--- src/rtl/fetch_pkg.sv ---
// fetch_pkg: shared constants, the fetch queue entry type and address helpers
// used by the instruction-fetch stage.
//   XLEN           address / instruction width
//   PC_STEP        byte increment between sequential fetches
//   IMEM_SIZE_WORD access-size code presented to the instruction memory
//   NOP_INST       filler instruction held by queue storage out of reset
//   fetch_entry_t  {pc, inst} pair buffered between fetch and decode
package fetch_pkg;

  localparam int          XLEN           = 32;
  localparam logic [31:0] PC_STEP        = 32'd4;
  localparam logic [1:0]  IMEM_SIZE_WORD = 2'b10;
  localparam logic [31:0] NOP_INST       = 32'h0000_0013;

  typedef struct packed {
    logic [XLEN-1:0] pc;
    logic [XLEN-1:0] inst;
  } fetch_entry_t;

  // Clear the byte-offset bits so the result is a word address.
  function automatic logic [XLEN-1:0] word_align(input logic [XLEN-1:0] addr);
    return addr & {{(XLEN-2){1'b1}}, 2'b00};
  endfunction

  // True when the address is not on a word boundary.
  function automatic logic is_misaligned(input logic [XLEN-1:0] addr);
    return (addr & {{(XLEN-2){1'b0}}, 2'b11}) != {XLEN{1'b0}};
  endfunction

endpackage

--- src/rtl/fetch_unit_if.sv ---
// fetch_unit_if: bus bundle between the fetch stage, the instruction memory and
// decode.
//   imem_addr  word address presented to the instruction memory
//   imem_size  access-size code (always word)
//   imem_data  instruction word returned combinationally for imem_addr
//   out_valid  queue head valid toward decode
//   out_ready  decode accepts the head
//   out_inst   head instruction
//   out_pc     PC of the head instruction
// master = fetch stage, slave = memory/decode side.
interface fetch_unit_if #(
  parameter int XLEN = 32
);
  logic [XLEN-1:0] imem_addr;
  logic [1:0]      imem_size;
  logic [XLEN-1:0] imem_data;
  logic            out_valid;
  logic            out_ready;
  logic [XLEN-1:0] out_inst;
  logic [XLEN-1:0] out_pc;

  modport master (
    output imem_addr, imem_size, out_valid, out_inst, out_pc,
    input  imem_data, out_ready
  );

  modport slave (
    input  imem_addr, imem_size, out_valid, out_inst, out_pc,
    output imem_data, out_ready
  );
endinterface

--- src/rtl/fetch_queue.sv ---
// fetch_queue: small synchronous FIFO of fetch_entry_t between fetch and decode.
//   CLK        clock, rising edge
//   RST        synchronous active-high reset
//   flush      discard all entries (wins over push and pop)
//   push       write push_data (ignored when full with no pop)
//   push_data  entry to write
//   pop        drop the head entry (ignored when empty)
//   head       current head entry (stale when empty)
//   valid      head entry valid
//   count      number of held entries
module fetch_queue
  import fetch_pkg::*;
#(
  parameter int DEPTH = 2
) (
  input  logic                       CLK,
  input  logic                       RST,
  input  logic                       flush,
  input  logic                       push,
  input  fetch_entry_t               push_data,
  input  logic                       pop,
  output fetch_entry_t               head,
  output logic                       valid,
  output logic [$clog2(DEPTH):0]     count
);

  localparam int AW = $clog2(DEPTH);
  localparam int CW = AW + 1;

  fetch_entry_t    mem_r [DEPTH];
  logic [AW-1:0]   wr_ptr_r;
  logic [AW-1:0]   rd_ptr_r;
  logic [CW-1:0]   count_r;
  logic            push_s;
  logic            pop_s;

  // Qualify push/pop against the current fill level.
  always_comb begin
    pop_s  = pop && (count_r != {CW{1'b0}});
    push_s = push && ((count_r < CW'(DEPTH)) || pop_s);
  end

  // Storage, pointers and fill count.
  always_ff @(posedge CLK) begin
    if (RST) begin
      wr_ptr_r <= {AW{1'b0}};
      rd_ptr_r <= {AW{1'b0}};
      count_r  <= {CW{1'b0}};
      for (int i = 0; i < DEPTH; i++) begin
        mem_r[i] <= '{pc: {XLEN{1'b0}}, inst: NOP_INST};
      end
    end else if (flush) begin
      wr_ptr_r <= {AW{1'b0}};
      rd_ptr_r <= {AW{1'b0}};
      count_r  <= {CW{1'b0}};
    end else begin
      if (push_s) begin
        mem_r[wr_ptr_r] <= push_data;
        wr_ptr_r        <= wr_ptr_r + AW'(1'b1);
      end
      if (pop_s) begin
        rd_ptr_r <= rd_ptr_r + AW'(1'b1);
      end
      case ({push_s, pop_s})
        2'b10:   count_r <= count_r + CW'(1'b1);
        2'b01:   count_r <= count_r - CW'(1'b1);
        default: count_r <= count_r;
      endcase
    end
  end

  assign head  = mem_r[rd_ptr_r];
  assign valid = (count_r != {CW{1'b0}});
  assign count = count_r;

endmodule

--- src/rtl/fetch_unit.sv ---
// fetch_unit: instruction-fetch stage. Owns the PC, drives the word address to
// the instruction memory, and queues {pc, inst} pairs toward decode.
//   CLK             clock, rising edge
//   RST             synchronous active-high reset
//   halt            stop issuing fetches (queue still drains)
//   redirect_valid  flush queue and restart fetch at redirect_pc (top priority)
//   redirect_pc     redirect target; low two bits are dropped
//   misalign_err    one-cycle pulse after a redirect to a non-word address
//   bus (master)    imem_addr/imem_size/imem_data and out_valid/ready/inst/pc
// Optional build macro FETCH_BYPASS_EN: with an empty queue the fetched word is
// presented to decode in the same cycle and, if accepted, never enters the queue.
module fetch_unit #(
  parameter int          XLEN        = 32,
  parameter logic [31:0] RESET_PC    = 32'h0000_0000,
  parameter int          QUEUE_DEPTH = 2
) (
  input  logic             CLK,
  input  logic             RST,
  input  logic             halt,
  input  logic             redirect_valid,
  input  logic [XLEN-1:0]  redirect_pc,
  output logic             misalign_err,
  fetch_unit_if.master     bus
);
  import fetch_pkg::*;

  localparam int CW = $clog2(QUEUE_DEPTH) + 1;

  logic [XLEN-1:0] pc_r;
  logic            misalign_r;

  fetch_entry_t    q_head_s;
  fetch_entry_t    q_push_data_s;
  logic            q_valid_s;
  logic [CW-1:0]   q_count_s;
  logic            q_pop_s;
  logic            q_push_s;
  logic            fetch_s;
`ifdef FETCH_BYPASS_EN
  logic            bypass_s;
`endif

  // Handshake and fetch decision; a pop in a redirect cycle is void because the
  // queue is flushed anyway.
  always_comb begin
    q_pop_s       = q_valid_s && bus.out_ready && !redirect_valid;
    fetch_s       = !halt && !redirect_valid &&
                    ((q_count_s < CW'(QUEUE_DEPTH)) || q_pop_s);
    q_push_data_s = '{pc: pc_r, inst: bus.imem_data};
`ifdef FETCH_BYPASS_EN
    bypass_s      = fetch_s && !q_valid_s;
    q_push_s      = fetch_s && !(bypass_s && bus.out_ready);
`else
    q_push_s      = fetch_s;
`endif
  end

  fetch_queue #(
    .DEPTH (QUEUE_DEPTH)
  ) u_queue (
    .CLK       (CLK),
    .RST       (RST),
    .flush     (redirect_valid),
    .push      (q_push_s),
    .push_data (q_push_data_s),
    .pop       (q_pop_s),
    .head      (q_head_s),
    .valid     (q_valid_s),
    .count     (q_count_s)
  );

  // PC sequencing and misalignment flag; reset beats redirect beats fetch.
  always_ff @(posedge CLK) begin
    if (RST) begin
      pc_r       <= word_align(RESET_PC);
      misalign_r <= 1'b0;
    end else if (redirect_valid) begin
      pc_r       <= word_align(redirect_pc);
      misalign_r <= is_misaligned(redirect_pc);
    end else begin
      misalign_r <= 1'b0;
      if (fetch_s) begin
        pc_r <= pc_r + XLEN'(PC_STEP);
      end
    end
  end

  // Decode-facing outputs.
  always_comb begin
`ifdef FETCH_BYPASS_EN
    if (bypass_s) begin
      bus.out_valid = 1'b1;
      bus.out_inst  = bus.imem_data;
      bus.out_pc    = pc_r;
    end else begin
      bus.out_valid = q_valid_s && !redirect_valid;
      bus.out_inst  = q_head_s.inst;
      bus.out_pc    = q_head_s.pc;
    end
`else
    bus.out_valid = q_valid_s;
    bus.out_inst  = q_head_s.inst;
    bus.out_pc    = q_head_s.pc;
`endif
  end

  assign bus.imem_addr = pc_r;
  assign bus.imem_size = IMEM_SIZE_WORD;
  assign misalign_err  = misalign_r;

endmodule
--- src/flat_wrapper.sv ---
// flat-port wrapper written by rule: the top's interface ports become plain ports
module fetch_unit_flat import fetch_pkg::*;
#(
  parameter int          XLEN        = 32,
  parameter logic [31:0] RESET_PC    = 32'h0000_0000,
  parameter int          QUEUE_DEPTH = 2
)
  (CLK, RST, halt, redirect_valid, redirect_pc, misalign_err, bus_imem_addr, bus_imem_size, bus_out_valid, bus_out_inst, bus_out_pc, bus_imem_data, bus_out_ready);
  fetch_unit_if #(.XLEN(XLEN)) bus_i ();
  input  logic CLK;
  input  logic RST;
  input  logic halt;
  input  logic redirect_valid;
  input  logic [XLEN-1:0] redirect_pc;
  output logic misalign_err;
  output wire logic [$bits(bus_i.imem_addr)-1:0] bus_imem_addr;
  output wire logic [$bits(bus_i.imem_size)-1:0] bus_imem_size;
  output wire logic [$bits(bus_i.out_valid)-1:0] bus_out_valid;
  output wire logic [$bits(bus_i.out_inst)-1:0] bus_out_inst;
  output wire logic [$bits(bus_i.out_pc)-1:0] bus_out_pc;
  input wire logic [$bits(bus_i.imem_data)-1:0] bus_imem_data;
  input wire logic [$bits(bus_i.out_ready)-1:0] bus_out_ready;
  assign bus_imem_addr = bus_i.imem_addr;
  assign bus_imem_size = bus_i.imem_size;
  assign bus_out_valid = bus_i.out_valid;
  assign bus_out_inst = bus_i.out_inst;
  assign bus_out_pc = bus_i.out_pc;
  assign bus_i.imem_data = bus_imem_data;
  assign bus_i.out_ready = bus_out_ready;
  fetch_unit #(.XLEN(XLEN), .RESET_PC(RESET_PC), .QUEUE_DEPTH(QUEUE_DEPTH)) u_core (.CLK(CLK), .RST(RST), .halt(halt), .redirect_valid(redirect_valid), .redirect_pc(redirect_pc), .misalign_err(misalign_err), .bus(bus_i));
endmodule
--- config.mk ---
export PLATFORM = ihp-sg13g2
export DESIGN_NAME = fetch_unit_flat
export DESIGN_NICKNAME = d
export VERILOG_FILES = /design/src/rtl/fetch_pkg.sv /design/src/rtl/fetch_unit_if.sv /design/src/rtl/fetch_queue.sv /design/src/rtl/fetch_unit.sv /design/src/flat_wrapper.sv
export SDC_FILE = /design/constraint.sdc
export NUM_CORES = 1
export LEC_CHECK = 0
export BUFFER_PORTS_ARGS = -buffer_cell sg13g2_buf_2
export CORE_MARGIN = 30
export CORE_UTILIZATION = 50
export DETAILED_ROUTE_END_ITERATION = 10
export HOLD_SLACK_MARGIN = 0.06
export PLACE_DENSITY = 0.85
export SLEW_MARGIN = 0
export SYNTH_ARGS = -nofsm -noshare
export SYNTH_HDL_FRONTEND = slang
export SYNTH_SLANG_ARGS = --single-unit
export TNS_END_PERCENT = 5
--- constraint.sdc ---
create_clock -name CLK -period 2.7 [get_ports CLK]
set_input_delay 0.54 -clock CLK [delete_from_list [all_inputs] [get_ports CLK]]
set_output_delay 0.54 -clock CLK [all_outputs]
set_load 0.05 [all_outputs]
==> results.toml, run 1 <==
[critical_path]
cp.arrival_ps = 1550
worstPathRequired_ps = 2160
start_kind = "flip-flop"
worstPathMaxFanout = 8
crit_type = "reg -> out"
crit_path_end_kind = "output port"

[synth]
ys.flop_type = "dfrbpq_1"
synthTopCellsByCount = "dfrbpq_1, inv_1, a22oi_1"
ys_types = 32
ys_seq_elements = 160
yosysSeqAreaShare = 0.5682
yosysTopAreaCell = "dfrbpq_1"
synth-simple-area-share = 0.06985
synth_compound_area_frac = 0.1397
synthMuxAreaShare = 0.07761
synthesis.area_um2 = 13800
ys_warn_count = 1
synth_top_area_frac = 0.5682
synth_cells = 737
synth_comb_area_leader = "compound AO/OA/AOI/OAI gates"
yosysMostFrequentCell = "dfrbpq_1"
syn_area_per_cell_um2 = 18.72
synth_area_leaders = "dfrbpq_1, a22oi_1, mux2_1, inv_1, o21ai_1"
synth_xor_area_frac = 0.03157

[global_route]
antenna_found_initial = 0
grt_max_degree = 17
grt_first_pass_wirelength_mm = 46.38
grt_pass1_vias = 6383
overflow = 0
grtUsageTotal = 0.07975

[die]
io_pins = 169
tapCellCount = 0
fp.dieW_um = 226.1
start_util = 0.5126
fp-row-count = 43
core-area_um2 = 26920
fp.dieH_um = 226.1
die_area_um2 = 51130

[power_and_ir_drop]
p_clk_frac = 0.403
seq_power_share = 0.533
max-vdd-ir-drop_mv = 8.051
leakage_nw = 692.3
net-switching-power_mw = 1.102
swShare = 0.1757
p_int_mw = 5.172
power_density_nw_per_um2 = 354.6
p_comb_frac = 0.064

[timing]
slew_violations = 0
holdWs_ps = 305.3
maxSlewHeadroom = 0.7525
post-route-period-util = 0.7731
tns_ps = 0
drv_fanout = 1
rsz0062_at_grt = "false"
tightest_slew_ps = 620.6
finalSetupViolations = 0
hold_violations = 0
finClkSkew_ps = 6.679
post-route-min-period_ps = 2087
timing.fmax_mhz = 479.1

[outcome]
violations = "fanout limit"
run_status = "complete, but fails checks"

[detailed_routing]
wl_per_cell_um = 27.80
viasPerCell = 5.575
drtIter0Drc = 344
drt_pre_antenna_iters = 4
antenna_left = 0
vias = 6216
drt_wl_total_mm = 31.00
drcViolationCount = 0

[cells_and_area]
nets = 1186
drive_gt1_frac = 0.2063
diodes = 0
area_growth_pct = 28.26
fillCellCount = 1293

[clock_tree]
cts_tree = "built"
clockRootBuffer = "buf_8"
clk_latency_ps = 370
path_clk_slew_ps = 30
cts_sinks = 160
postCtsSetupBuffers = 0
clk_path_buf_depth = 3
cts_max_level = 5
cts-buffers-inserted = 49
cts_resized = 0
ctsHoldBuffers = 0

[hold_path]
hp-class = "reg -> reg"

[placement]
routabilityCongestion = 0.5435
dp_hpwl_mm = 24.23
portBuffers = 162

[run]
drv_cap = 0
[cells in the final DEF, fill, tap and decap left out]
master / synthesis / layout
and4_1: 1 / 1
buf_2: 32 / 168
xor2_1: 9 / 9
or2_1: 3 / 3
buf_16: 2 / 16
inv_1: 135 / 135
nand2_1: 27 / 27
nand4_1: 10 / 10
nand2b_1: 1 / 1
nand3_1: 5 / 5
inv_4: 1 / 1
o21ai_1: 34 / 34
and2_1: 7 / 7
buf_8: 6 / 33
mux2_1: 59 / 59
and3_1: 2 / 2
tiehi: 1 / 161
nor4_1: 9 / 9
tielo: 1 / 5
nor3_2: 3 / 3
a22oi_1: 125 / 125
buf_1: 20 / 66
xnor2_1: 21 / 21
nor3_1: 6 / 6
nor2_1: 7 / 7
dfrbpq_1: 160 / 160
nor2b_1: 2 / 2
a21oi_1: 29 / 29
or3_1: 1 / 1
and4_2: 1 / 1
nor4_2: 8 / 8
[worst max-delay path, stage by stage (launching register included)]
cell and delay [ps]:
dfrbpq_1 270, buf_1 250, buf_1 280, mux2_1 230
buf_2 140
[registers in the layout, summed over array words and instances (netlist names), named ones only]
name                     flops
u_core.u_queue.wr_ptr_r      1
u_core.u_queue.rd_ptr_r      1
u_core.misalign_err          1
u_core.u_queue.count         2
u_core.u_queue.mem_r       124
u_core.bus.imem_addr        30
[through the flow]
step,instance area (um2),utilization,setup slack [ps],instances,total power [mW]
2_1_floorplan,14990,-,1236,901,3.628
3_3_place_gp,16190,0.6016,786.7,1066,3.755
3_5_place_dp,16190,0.6016,712.6,1066,3.763
4_1_cts,17700,0.6575,581.1,1115,6.295
5_1_grt,17700,0.6575,510.6,1115,6.446
6_report,17700,0.6575,612.7,1115,6.275
[power by group through the flow]
stage / registers [mW] / clock network [mW] / logic [mW]
after floorplan: 3.39 / 0 / 0.238
after global placement: 3.36 / 0 / 0.391
after detailed placement: 3.37 / 0 / 0.396
after CTS: 3.34 / 2.55 / 0.399
after global routing: 3.35 / 2.66 / 0.435
final: 3.34 / 2.53 / 0.402
[kinds of logic (layout without fill, tap and decap cells)]
| group | Yosys count | in the layout |
|---|---|---|
| multiplexers | 59 | 59 |
| AO/OA/AOI/OAI | 188 | 188 |
| buffers and inverters | 205 | 419 |
| AND/OR/NAND/NOR | 93 | 93 |
| flip-flops | 160 | 160 |
| other | 2 | 166 |
| XOR/XNOR | 30 | 30 |
[layer usage]
metal   vias to the layer above  global-route usage  wire length (um)  share of wire
Metal1                     3228                   -                 -              -
Metal2                     2801              0.2023             16560           0.53
Metal3                      185              0.1237             13340           0.43
Metal4                        2            0.001708              1095          0.035
Metal5                        -                   0                 3       0.000097
[path summary, 6_finish.rpt]
check,slack [ps],endpoint,start,cells after the start
setup / recovery,610,bus_out_pc[9],flip-flop,4
hold / removal,310,u_core.u_queue.mem_r[1][1],u_core.u_queue.mem_r[1][1],2
setup reg to reg,960,u_core.bus.imem_addr[22],u_core.bus.imem_addr[4],6
hold reg to reg,310,u_core.u_queue.mem_r[1][1],u_core.u_queue.mem_r[1][1],2
[layout make-up]
cell class / instances / area, um2 / area share
Tie cell: 166 / 1205 / 0.06807
Inverter: 136 / 745.7 / 0.04214
Clock buffer: 49 / 1504 / 0.08499
Multi-Input combinational cell: 370 / 4402 / 0.2487
Timing Repair Buffer: 234 / 2003 / 0.1132
Sequential cell: 160 / 7838 / 0.4429
Power figures use the tool's default switching activity.
==> inputs of run 2 (changes only) <==
--- a/config.mk
+++ b/config.mk
@@ -10,7 +10,7 @@
 export CORE_UTILIZATION = 50
 export DETAILED_ROUTE_END_ITERATION = 10
 export HOLD_SLACK_MARGIN = 0.06
-export PLACE_DENSITY = 0.85
+export PLACE_DENSITY = 0.88
 export SLEW_MARGIN = 0
 export SYNTH_ARGS = -nofsm -noshare
 export SYNTH_HDL_FRONTEND = slang
==> constraint.sdc (replaced) <==
create_clock -name CLK -period 1.76 [get_ports CLK]
set_input_delay 0.352 -clock CLK [delete_from_list [all_inputs] [get_ports CLK]]
set_output_delay 0.352 -clock CLK [all_outputs]
set_load 0.05 [all_outputs]
==> run 2 against run 1 <==
  * The run still ends with fanout limit unresolved
  * Cell count up 1.8%
  * Sequential cell count unchanged
  * Clock power rose by 55%
  * Sequential share of layout area down 0.48 points
  * Critical path depth unchanged
  * Hold slack got worse by 170 ps
  * Sequential power rose by 54%
  * Worst setup slack lost 480 ps
  * First-iteration DRC count increased by 13%
  * Via count up 2.7%
  * Largest power group unchanged
==> results.toml, run 2 (synthesized netlist as in run 1, its figures left out) <==
[die]
fp-row-count = 43
io_pins = 169
fp.dieW_um = 226.1
fp.dieH_um = 226.1
start_util = 0.5126
tapCellCount = 0
core-area_um2 = 26920
die_area_um2 = 51130

[hold_path]
worstHoldStart = "RST"
hp-class = "in -> reg"
min_to = "u_core.bus.imem_addr[3]"
hold_depth = 2

[clock_tree]
cts-buffers-inserted = 49
cts_max_level = 5
cts_sinks = 160
ctsHoldBuffers = 0
cts_tree = "built"
path_clk_slew_ps = 30
clockRootBuffer = "buf_8"
clk_path_buf_depth = 3
clk_latency_ps = 370
postCtsSetupBuffers = 0

[cells_and_area]
drive_gt1_frac = 0.2115
largest_register = "u_core.u_queue.mem_r"
final_util = 0.6648
nets = 1206
largest_register_ffs = 124
final_common_cell = "buf_2"
mostFrequentLayoutCells = "buf_2, tiehi, dfrbpq_1"
diodes = 0
area_growth_pct = 29.69

[detailed_routing]
antenna_left = 0
drtIter0Drc = 388
vias = 6381
metal4_length_um = 823
drcViolationCount = 0
wl_per_cell_um = 28.41
viasPerCell = 5.622
metal3_length_mm = 13.51
wirelength_metal2_mm = 17.91
drt_wl_total_mm = 32.25
drt_pre_antenna_iters = 4

[placement]
dp_hpwl_mm = 24.58
place_ws_ps = 110.5
routabilityCongestion = 0.5507
portBuffers = 162

[power_and_ir_drop]
leakage_nw = 684.8
power_density_nw_per_um2 = 540.0
max-vdd-ir-drop_mv = 13.73

[critical_path]
crit_type = "reg -> out"
cp.arrival_ps = 1270
start_kind = "flip-flop"
cp_cell_sequence = "buf_2 > buf_2 > mux2_1 > buf_2"
worstPathRequired_ps = 1410
worstPathMaxFanout = 8
crit_path_max_incr_delay_ps = 240
critPathMostFrequentCell = "buf_2"
crit_path_end_kind = "output port"
crit_slowest_cell = "dfrbpq_2"
reg2reg_from = "u_core.bus.imem_addr[8]"
ff2ff_setup_slack_ps = 260
rr_worst_depth = 6
worst_r2r_endpoint = "u_core.bus.imem_addr[23]"

[timing]
maxSlewHeadroom = 0.8888
tightest_slew_ps = 278.8
rsz0062_at_grt = "false"
post-route-min-period_ps = 1624
setup_slack_ps = 136.2
slew_violations = 0
finClkSkew_ps = 5.006
hold_violations = 0
finalSetupViolations = 0
holdWs_ps = 135.3
tns_ps = 0
timing.fmax_mhz = 615.8
drv_fanout = 1
post-route-period-util = 0.9226

[global_route]
grt_first_pass_wirelength_mm = 48.60
overflow = 0
grt_pass1_vias = 6684
grt_max_degree = 17
antenna_found_initial = 0
grtUsageTotal = 0.08321

[outcome]
run_status = "complete, but fails checks"
violations = "fanout limit"

[run]
drv_cap = 0
-- run 2: changes by cell type in the layout (fill, tap and decap cells not counted) --
cell,change
dfrbpq_2,+1
buf_4,+1
buf_2,+6
buf_1,+11
buf_8,+2
dfrbpq_1,-1
-- run 2: how the worst max path moves through the flow --
stage | from | end | slack (ps) | depth (start not counted)
2_1_floorplan | u_core.bus.imem_addr[2] | u_core.bus.imem_addr[31] | 360 | 9
3_3_place_gp | bus_out_ready | u_core.u_queue.mem_r[0][45] | 230 | 9
3_5_place_dp | bus_out_ready | u_core.u_queue.mem_r[1][13] | 110 | 10
4_1_cts | flip-flop | bus_out_pc[10] | 10 | 4
5_1_grt | flip-flop | bus_out_inst[9] | 50 | 4
6_report | flip-flop | bus_out_pc[10] | 140 | 4
-- run 2: power by group --
part	internal [mW]	switching, mW	total [mW]
Combinational	0.200	0.431	0.631
Sequential	5.05	0.0772	5.13
Clock	2.69	1.21	3.91
Total	7.94	1.72	9.66
-- run 2: metrics by stage --
stage,cell area (um2),power (mW),instances
global placement,16380,5.768,1085
CTS,17890,9.682,1135
detailed placement,16390,5.784,1086
floorplan,14990,5.566,901
global route,17900,9.905,1135
finish,17900,9.663,1135
-- run 2: layout make-up --
type | count | area [um2]
timing repair buffer | 254 | 2199
tie | 166 | 1205
sequential | 160 | 7840
inverter | 136 | 745.7
clock buffer | 49 | 1504
fill | 1276 | 9021
multi-input combinational | 370 | 4402
-- run 2: per-layer routing --
metal | global-route usage | vias to the layer above | part of all wire
Metal1 | - | 3280 | -
Metal2 | 0.2168 | 2943 | 0.56
Metal3 | 0.1255 | 154 | 0.42
Metal4 | 0.0005978 | 4 | 0.026
Metal5 | 0 | - | 0.00040
-- run 2: worst max-delay path, delay by kind of cell (launching register included) --
kind | cells | cell delay [ps]
buffers and inverters | 3 | 470
DFF | 1 | 240
muxes | 1 | 200
-- run 2: repair_timing --
action,CTS,global route
gates resized for setup,2,1
hold endpoints to repair,0,0
setup endpoints to repair,10,16
==> inputs of run 3 (changes only) <==
==> constraint.sdc (replaced) <==
create_clock -name CLK -period 1.76 [get_ports CLK]
set_input_delay 0.352 -clock CLK [delete_from_list [all_inputs] [get_ports CLK]]
set_output_delay 0.352 -clock CLK [all_outputs]
set_load 0.02 [all_outputs]
==> run 3 against run 2 <==
  * The run still ends with fanout limit unresolved
  * Core utilization fell by 0.054 points
  * Critical path depth stayed put
  * Cell count fell by 0.70%
  * Register-to-register slack better by 40 ps
  * Hold slack got worse by 0.86 ps
  * Clock-buffer cell count did not move
  * Non-clock buffer count is 8 lower
  * First-iteration DRC count fell by 4.1%
  * Largest power group unchanged
  * Highest routed layer unchanged
==> results.toml, run 3 (synthesized netlist as in run 1, its figures left out) <==
[cells_and_area]
nets = 1198
fillCellCount = 1286
drive_gt1_frac = 0.2156
diodes = 0
final_util = 0.6643
largest_register_ffs = 124
final_common_cell = "buf_2"
area_growth_pct = 29.59
largest_register = "u_core.u_queue.mem_r"
mostFrequentLayoutCells = "buf_2, tiehi, dfrbpq_1"
design_area_um2 = 17880

[detailed_routing]
drt_pre_antenna_iters = 4
drcViolationCount = 0
viasPerCell = 5.531
wirelength_metal2_mm = 17.42
vias = 6233
drt_wl_total_mm = 31.75
drtIter0Drc = 372
metal4_length_um = 783
wl_per_cell_um = 28.17
antenna_left = 0
metal3_length_mm = 13.54

[die]
start_util = 0.5126
die_area_um2 = 51130
fp-row-count = 43
io_pins = 169
tapCellCount = 0
fp.dieW_um = 226.1
fp.dieH_um = 226.1
core-area_um2 = 26920

[placement]
dp_hpwl_mm = 24.62
portBuffers = 162
place_area_um2 = 16370
routabilityCongestion = 0.5521

[timing]
post-route-min-period_ps = 1639
post-route-period-util = 0.9314
tns_ps = 0
slew_violations = 0
maxSlewHeadroom = 0.8781
hold_violations = 0
finalSetupViolations = 0
holdWs_ps = 134.5
timing.fmax_mhz = 610.1
tightest_slew_ps = 305.6
rsz0062_at_grt = "false"
drv_fanout = 1
finClkSkew_ps = 9.959

[hold_path]
hp-class = "in -> reg"

[power_and_ir_drop]
leakage_nw = 682.6
max-vdd-ir-drop_mv = 6.177
total_power_mw = 9.533
power_density_nw_per_um2 = 533.1

[critical_path]
worstPathMaxFanout = 8
worstPathRequired_ps = 1410
crit_path_end_kind = "output port"
cp.arrival_ps = 1290
start_kind = "flip-flop"
crit_type = "reg -> out"

[clock_tree]
postCtsSetupBuffers = 0
clockRootBuffer = "buf_8"
clk_path_buf_depth = 3
clk_latency_ps = 370
cts-buffers-inserted = 49
cts_tree = "built"
path_clk_slew_ps = 30
cts_max_level = 5
cts_sinks = 160

[outcome]
violations = "fanout limit"
run_status = "complete, but fails checks"

[global_route]
grt_first_pass_wirelength_mm = 48.06
grtUsageTotal = 0.08246
antenna_found_initial = 0
grt_pass1_vias = 6612
grt_max_degree = 17
overflow = 0

[run]
drv_cap = 0
-- run 3: changes by cell type in the layout (fill, tap and decap cells not counted) --
cell,delta
dfrbpq_2,-1
dfrbpq_1,+1
buf_2,+2
buf_8,+3
buf_4,-1
buf_1,-12
-- run 3: final cells by class --
class | count | area (um2) | area share
sequential | 160 | 7838 | 0.4384
multi-input combinational | 370 | 4402 | 0.2462
timing repair buffer | 246 | 2186 | 0.1223
clock buffer | 49 | 1504 | 0.08412
tie | 166 | 1205 | 0.06738
inverter | 136 | 745.7 | 0.04170
-- run 3: metrics by stage --
stage,setup WS (ps),cells
global route,38.14,1127
floorplan,491.5,901
global placement,234.2,1076
finish,120.8,1127
detailed placement,161.9,1078
CTS,14.64,1127
-- run 3: worst paths after layout --
| check | depth (start not counted) | slack [ps] | endpoint | startpoint |
|---|---|---|---|---|
| worst max-delay path | 4 | 120 | bus_out_inst[22] | flip-flop |
| worst min-delay path | 2 | 130 | u_core.bus.imem_addr[3] | RST |
| worst max register to register | 6 | 300 | u_core.bus.imem_addr[23] | u_core.bus.imem_addr[3] |
| worst min register to register | 2 | 300 | u_core.u_queue.mem_r[1][1] | u_core.u_queue.mem_r[1][1] |
-- run 3: layer usage --
metal / up-vias / global-route usage / part of all wire
Metal5: - / 0 / 0.000031
Metal4: 2 / 0.0008540 / 0.025
Metal3: 145 / 0.1269 / 0.43
Metal2: 2833 / 0.2114 / 0.55
Metal1: 3253 / - / -
-- run 3: worst max-delay path: stages, from the launching register on --
cell      delay [ps]
dfrbpq_1         230
buf_2            180
buf_2            190
mux2_1           200
buf_2            110
-- run 3: report_power, final --
part	internal (mW)	switching [mW]	total [mW]
registers	5.05	0.0763	5.13
clock network	2.69	1.20	3.89
logic	0.198	0.315	0.513
-- run 3: repair_timing --
item | CTS | global route
gates resized for setup | 1 | 3
endpoints found under the setup margin | 1 | 17
gates cloned | 0 | 0
hold buffers | 0 | 0
